$ cat src/rtl/imem_loader.sv
// Byte-serial instruction store loader; gates the core via cpu_run.
// Optional IMEM_CHECKSUM_EN: image must sum to 0x00 mod 256 to run.
module imem_loader #(
  parameter int DEPTH  = 256,
  parameter int ADDR_W = 8
) (
  input  logic              CLK,
  input  logic              CLB,
  input  logic [ADDR_W-1:0] PC,
  output logic [7:0]        INST,
  input  logic              ld_start,
  input  logic              ld_valid,
  input  logic [7:0]        ld_data,
  input  logic              ld_last,
  output logic              ld_ready,
  output logic [ADDR_W:0]   ld_count,
  output logic              cpu_run,
  output logic              ld_err
`ifdef IMEM_CHECKSUM_EN
  ,
  output logic [7:0]        chk_sum
`endif
);

  localparam logic [1:0] S_IDLE = 2'd0;
  localparam logic [1:0] S_LOAD = 2'd1;
  localparam logic [1:0] S_RUN  = 2'd2;
  localparam logic [1:0] S_ERR  = 2'd3;

  localparam logic [ADDR_W-1:0] LAST_ADDR = ADDR_W'(DEPTH - 1);
  localparam logic [ADDR_W:0]   FULL_CNT  = (ADDR_W+1)'(DEPTH);

  logic [1:0]        state;
  logic [1:0]        nxt;
  logic [ADDR_W-1:0] wr_ptr;
  logic              beat;
  logic              sum_ok;
  logic [7:0]        mem [DEPTH];

`ifdef IMEM_CHECKSUM_EN
  logic [7:0] sum_nxt;
  always_comb begin
    sum_nxt = chk_sum + ld_data;
    sum_ok  = (sum_nxt == 8'h00);
  end
`else
  assign sum_ok = 1'b1;
`endif

  assign ld_ready = (state == S_LOAD);
  // A restart wins over any coincident beat.
  assign beat = ld_ready & ld_valid & ~ld_start;

  always_comb begin
    nxt = state;
    if (ld_start) begin
      nxt = S_LOAD;
    end else if (beat) begin
      if (ld_last)
        nxt = sum_ok ? S_RUN : S_ERR;
      else if (wr_ptr == LAST_ADDR)
        nxt = S_ERR;
    end
  end

  always_ff @(posedge CLK) begin
    if (CLB) begin
      state    <= S_IDLE;
      wr_ptr   <= '0;
      ld_count <= '0;
      cpu_run  <= 1'b0;
      ld_err   <= 1'b0;
`ifdef IMEM_CHECKSUM_EN
      chk_sum  <= 8'h00;
`endif
    end else begin
      state   <= nxt;
      cpu_run <= (nxt == S_RUN);
      if (ld_start) begin
        wr_ptr   <= '0;
        ld_count <= '0;
        ld_err   <= 1'b0;
`ifdef IMEM_CHECKSUM_EN
        chk_sum  <= 8'h00;
`endif
      end else if (beat) begin
        wr_ptr <= wr_ptr + 1'b1;
        if (ld_count != FULL_CNT)
          ld_count <= ld_count + 1'b1;
        if (nxt == S_ERR)
          ld_err <= 1'b1;
`ifdef IMEM_CHECKSUM_EN
        chk_sum <= sum_nxt;
`endif
      end
    end
  end

  always_ff @(posedge CLK) begin
    if (beat)
      mem[wr_ptr] <= ld_data;
  end

  // Bytes past the loaded image read as zero even if stale data remains.
  always_comb begin
    INST = 8'h00;
    if (state == S_RUN && {1'b0, PC} < ld_count)
      INST = mem[PC];
  end

endmodule

$ cat config.mk
export PLATFORM = ihp-sg13g2
export DESIGN_NAME = imem_loader
export DESIGN_NICKNAME = d
export VERILOG_FILES = /design/src/rtl/imem_loader.sv
export SDC_FILE = /design/constraint.sdc
export NUM_CORES = 2
export LEC_CHECK = 0
export BUFFER_PORTS_ARGS = -buffer_cell sg13g2_buf_4
export CORE_MARGIN = 20
export CORE_UTILIZATION = 60
export DETAILED_ROUTE_END_ITERATION = 8
export PLACE_DENSITY_LB_ADDON = 0.05
export RECOVER_POWER = 50
export SLEW_MARGIN = 20
export SYNTH_ARGS = -nofsm -noshare
export SYNTH_HDL_FRONTEND = slang
export SYNTH_SLANG_ARGS = --single-unit
export TNS_END_PERCENT = 5
$ cat constraint.sdc
create_clock -name CLK -period 2.5 [get_ports CLK]
set_input_delay 0.375 -clock CLK [delete_from_list [all_inputs] [get_ports CLK]]
set_output_delay 0.375 -clock CLK [all_outputs]
set_load 0.1 [all_outputs]
==> summary.md <==
| Metric | Value |
|---|---|
| FF-to-FF path depth | 9 |
| Cells along the critical path | buf_16 -> buf_8 -> buf_8 -> buf_8 -> buf_1 -> mux4_1 -> nand2b_1 -> o21ai_1 -> a221oi_1 -> o21ai_1 -> buf_4 -> a221oi_1 -> buf_2 -> nor2b_2 -> buf_2 -> buf_8 |
| Gr ovfl total | 0 |
| Die footprint | 342200 um^2 |
| Clk buf depth | 4 |
| Synthesized area per cell | 26.91 um^2 |
| Die Wd | 585.0 um |
| CTS tree | done |
| CP Class | in -> out |
| Pre-antenna DRT Iters | 5 |
| Worst hold-check path type | in -> reg |
| Slew Limit Fails | 0 |
| Worst IR Drop VDD | 0.009071 V |
| Register area | 101400 um^2 |
| CP Max Fanout | 8 |
| Port Buffers | 40 |
| I/O pin count | 41 |
| Fin. Hold Viols | 0 |
| Critical Path RT | 2120 ps |
| H-tree depth | 6 |
| Setup TNS | -2546 ps |
| Final Cycle Share | 117.6% |
| Crit path buf inv count | 9 |
| Worst Path Arrival | 2570 ps |
| Vias in the first global route | 64970 |
| Switching share of power | 15.28% |
| Fin crit period | 2941 ps |
| Largest stage delay on the critical path | 330 ps |
| Placed wire-length estimate | 300700 um |
| Total Wirelength | 397400 um |
| Final Skew | 12.93 ps |
| Fin Hold WS | 175.1 ps |
| Nets | 9714 |
| # clock sinks | 2069 |
| Crit path launch type | primary input |
| Vias/cell | 6.333 |
| Worst skew pair latency | 450 ps |
| Placed Area | 199700 um^2 |
| Psw | 12.04 mW |
| Iter 0 DRT Violations | 3795 |
| Reg2reg setup slack | 90 ps |
| Area Growth Syn to Fin | 21.14% |
| Max Clk Rate | 340.1 MHz |
| Post-synthesis sequential area ratio | 56.88% |
| Ys flop type | dfrbpq_1 |
| Combinational share of power | 4.2% |
| Sequential power share | 57.0% |
| Setup WS post-layout | -440.6 ps |
| Crit Reg-Reg Startpoint | wr_ptr[0] |
| Tap cells | 0 |
| CORE AREA | 294500 um^2 |
| Clk pwr share | 38.8% |
| Worst slew pin tran | 639.3 ps |
| Synthesized area | 178200 um^2 |
| Overall global routing resource usage | 14.55% |
| CP top delay family | buffers and inverters |
| Max-fanout violation count | 2 |
| Post-synth cell types | 36 |
| Worst Setup EP | INST[7] |
| Via Count | 61450 |
| Most Frequent Cell on Critical Path | buf_8 |
| Syn Inst Count | 6623 |
| Reg2reg end | mem[63][2] |
| Yosys Warn Count | 1 |
| Worst slack, placed | -986.3 ps |
| CP max-delay cell | a221oi_1 |
| Violated checks | max-fanout violations, negative setup slack |
| Fin area | 215900 um^2 |
| Number of setup violations in the final report | 8 |
| Global-route wire length before repair | 563400 um |
| Share of cells above drive strength 1 | 9.927% |
| Internal power | 66.76 mW |
| Area of the multi-input gates | 67710 um^2 |
| Post-synth top area share | 56.88% |
| Leak Pwr | 6615 nW |
| Maximum number of pins on one net before global-route repair | 17 |
| CTS Buf Count | 340 |
| Initial antenna violation count | 3 |
| Flops & latches, synth | 2069 |
| Routed len/inst | 40.96 um |
| RSZ-0062 raised after global routing | yes |
| Yosys top cell by area | dfrbpq_1 |
| Clk root buf | buf_16 |
| Worst slew margin | 74.50% |
| Max Cap Viol | 0 |
| Pwr Density | 365.1 nW/um^2 |
| Filler Cells Inserted | 11350 |
| CTS clk-pin slew, worst paths | 20 ps |
| Tot Pwr | 78.81 mW |
| Critical Path End Type | output pin |
| GPL Wtd Cong | 0.5066 |
| Row count | 143 |
| Initial Util | 60.51% |
| Critical Path Stages | 16 |
| Die height | 585.0 um |
| Status | complete, but fails checks |
| Post-route DRC violation count | 0 |
| Synth top area cells | dfrbpq_1 (57%), mux2_1 (22%), mux4_1 (11%) |
| Final ANT Viol Nets | 0 |
| Crit. Startpoint | PC[2] |
==> cell usage after synthesis (2+ instances only) <==
cell type and number:
a22oi_1 69, nand2b_1 91, buf_1 295, inv_1 13
nor3_1 26, or4_1 4, a21o_1 8, inv_2 2
dfrbpq_1 2069, nor2_2 2, buf_8 63, mux2_1 2122
and2_1 25, and3_1 5, nor2_1 135, buf_2 191
nand3b_1 8, nand3_1 55, nor4_1 13, nand2_1 346
or3_1 2, nor2b_1 25, or2_1 7, xnor2_1 9
xor2_1 8, a21oi_1 70, o21ai_1 115, buf_4 262
a221oi_1 47, nand4_1 24, mux4_1 507
==> what timing repair did <==
item	in CTS	in global routing
hold endpoints to repair	1	0
resized for setup	76	15
setup endpoints to repair	8	8
hold buffers	1	0
pin swaps	31	17
setup buffers	18	0
==> layout make-up <==
| type | instances | area share [%] |
|---|---|---|
| flip-flops and latches | 2069 | 46.96 |
| multi-input cells | 3727 | 31.37 |
| clock buffers | 350 | 7.345 |
| repair buffers | 1471 | 7.330 |
| tie cells | 2069 | 6.957 |
| inverters | 15 | 0.04035 |
| diodes | 1 | 0.002522 |
==> layout by cell type (no fill, tap or decap), types with 8 or more instances in the layout <==
cell,instances
nor2b_1,24
nor4_1,10
nor2_2,11
mux2_1,2121
nand3_1,55
tiehi,2069
nor3_1,25
nor2_1,126
a21oi_1,64
nand2_1,343
buf_8,164
buf_16,376
buf_4,136
mux4_1,507
a221oi_1,47
nand2b_1,91
buf_2,249
dfrbpq_1,2066
inv_1,12
xnor2_1,9
o21ai_1,115
a22oi_1,69
xor2_1,8
and2_1,23
nand4_1,24
buf_1,894
nand3b_1,8
==> stage by stage <==
stage,instances,util [%]
after floorplan,8691,-
after global placement,9332,67.80
after detailed placement,9333,67.80
after CTS,9701,73.43
final,9702,73.30
after global routing,9701,73.30
==> worst min-delay path by stage <==
stage | start | to | slack [ps] | cells past startpoint
after floorplan | mem[100][1] | mem[100][1] | 300 | 1
after global placement | ld_err | ld_err | 300 | 2
after detailed placement | mem[54][4] | mem[54][4] | 310 | 1
after CTS | ld_last | cpu_run | 30 | 3
after global routing | ld_last | cpu_run | 60 | 3
final | ld_last | cpu_run | 180 | 3
==> registers in the layout, summed over array words and instances (netlist names) <==
name	count
cpu_run	1
wr_ptr	8
state	2
ld_count	9
mem	2048
ld_err	1
==> power groups by stage <==
stage / sequential [mW] / combinational, mW / clock, mW
finish: 44.9 / 3.29 / 30.6
global placement: 45.3 / 3.14 / 0
floorplan: 45.3 / 2.03 / 0
detailed placement: 45.3 / 3.16 / 0
global route: 44.9 / 3.49 / 31.7
CTS: 44.9 / 3.21 / 30.5
==> tightest hold or removal path, delay by kind of cell <==
kind | cells | cell delay, ps
buffers and inverters | 1 | 60
AO/OA/AOI/OAI | 1 | 110
AND/OR/NAND/NOR | 1 | 40
==> kinds of logic after synthesis <==
group	after synthesis	share of synthesized area (%)
xor+xnor	17	0.1385
compound gates	310	1.810
buf+inv	826	5.190
mux	2629	32.45
other cells	1	0.004073
simple gates	771	3.527
flops	2069	56.88
==> layer usage <==
layer   vias to the layer above  wire length, um  share of wire [%]  global-route usage, %
Metal1                    30350                -                  -                      -
Metal2                    29350           198600                 50                  34.35
Metal3                     1655           179600                 45                  23.87
Metal4                       96            17740                4.5                 0.8467
Metal5                        -             1417               0.36                 0.1145
Power figures use the tool's default switching activity.
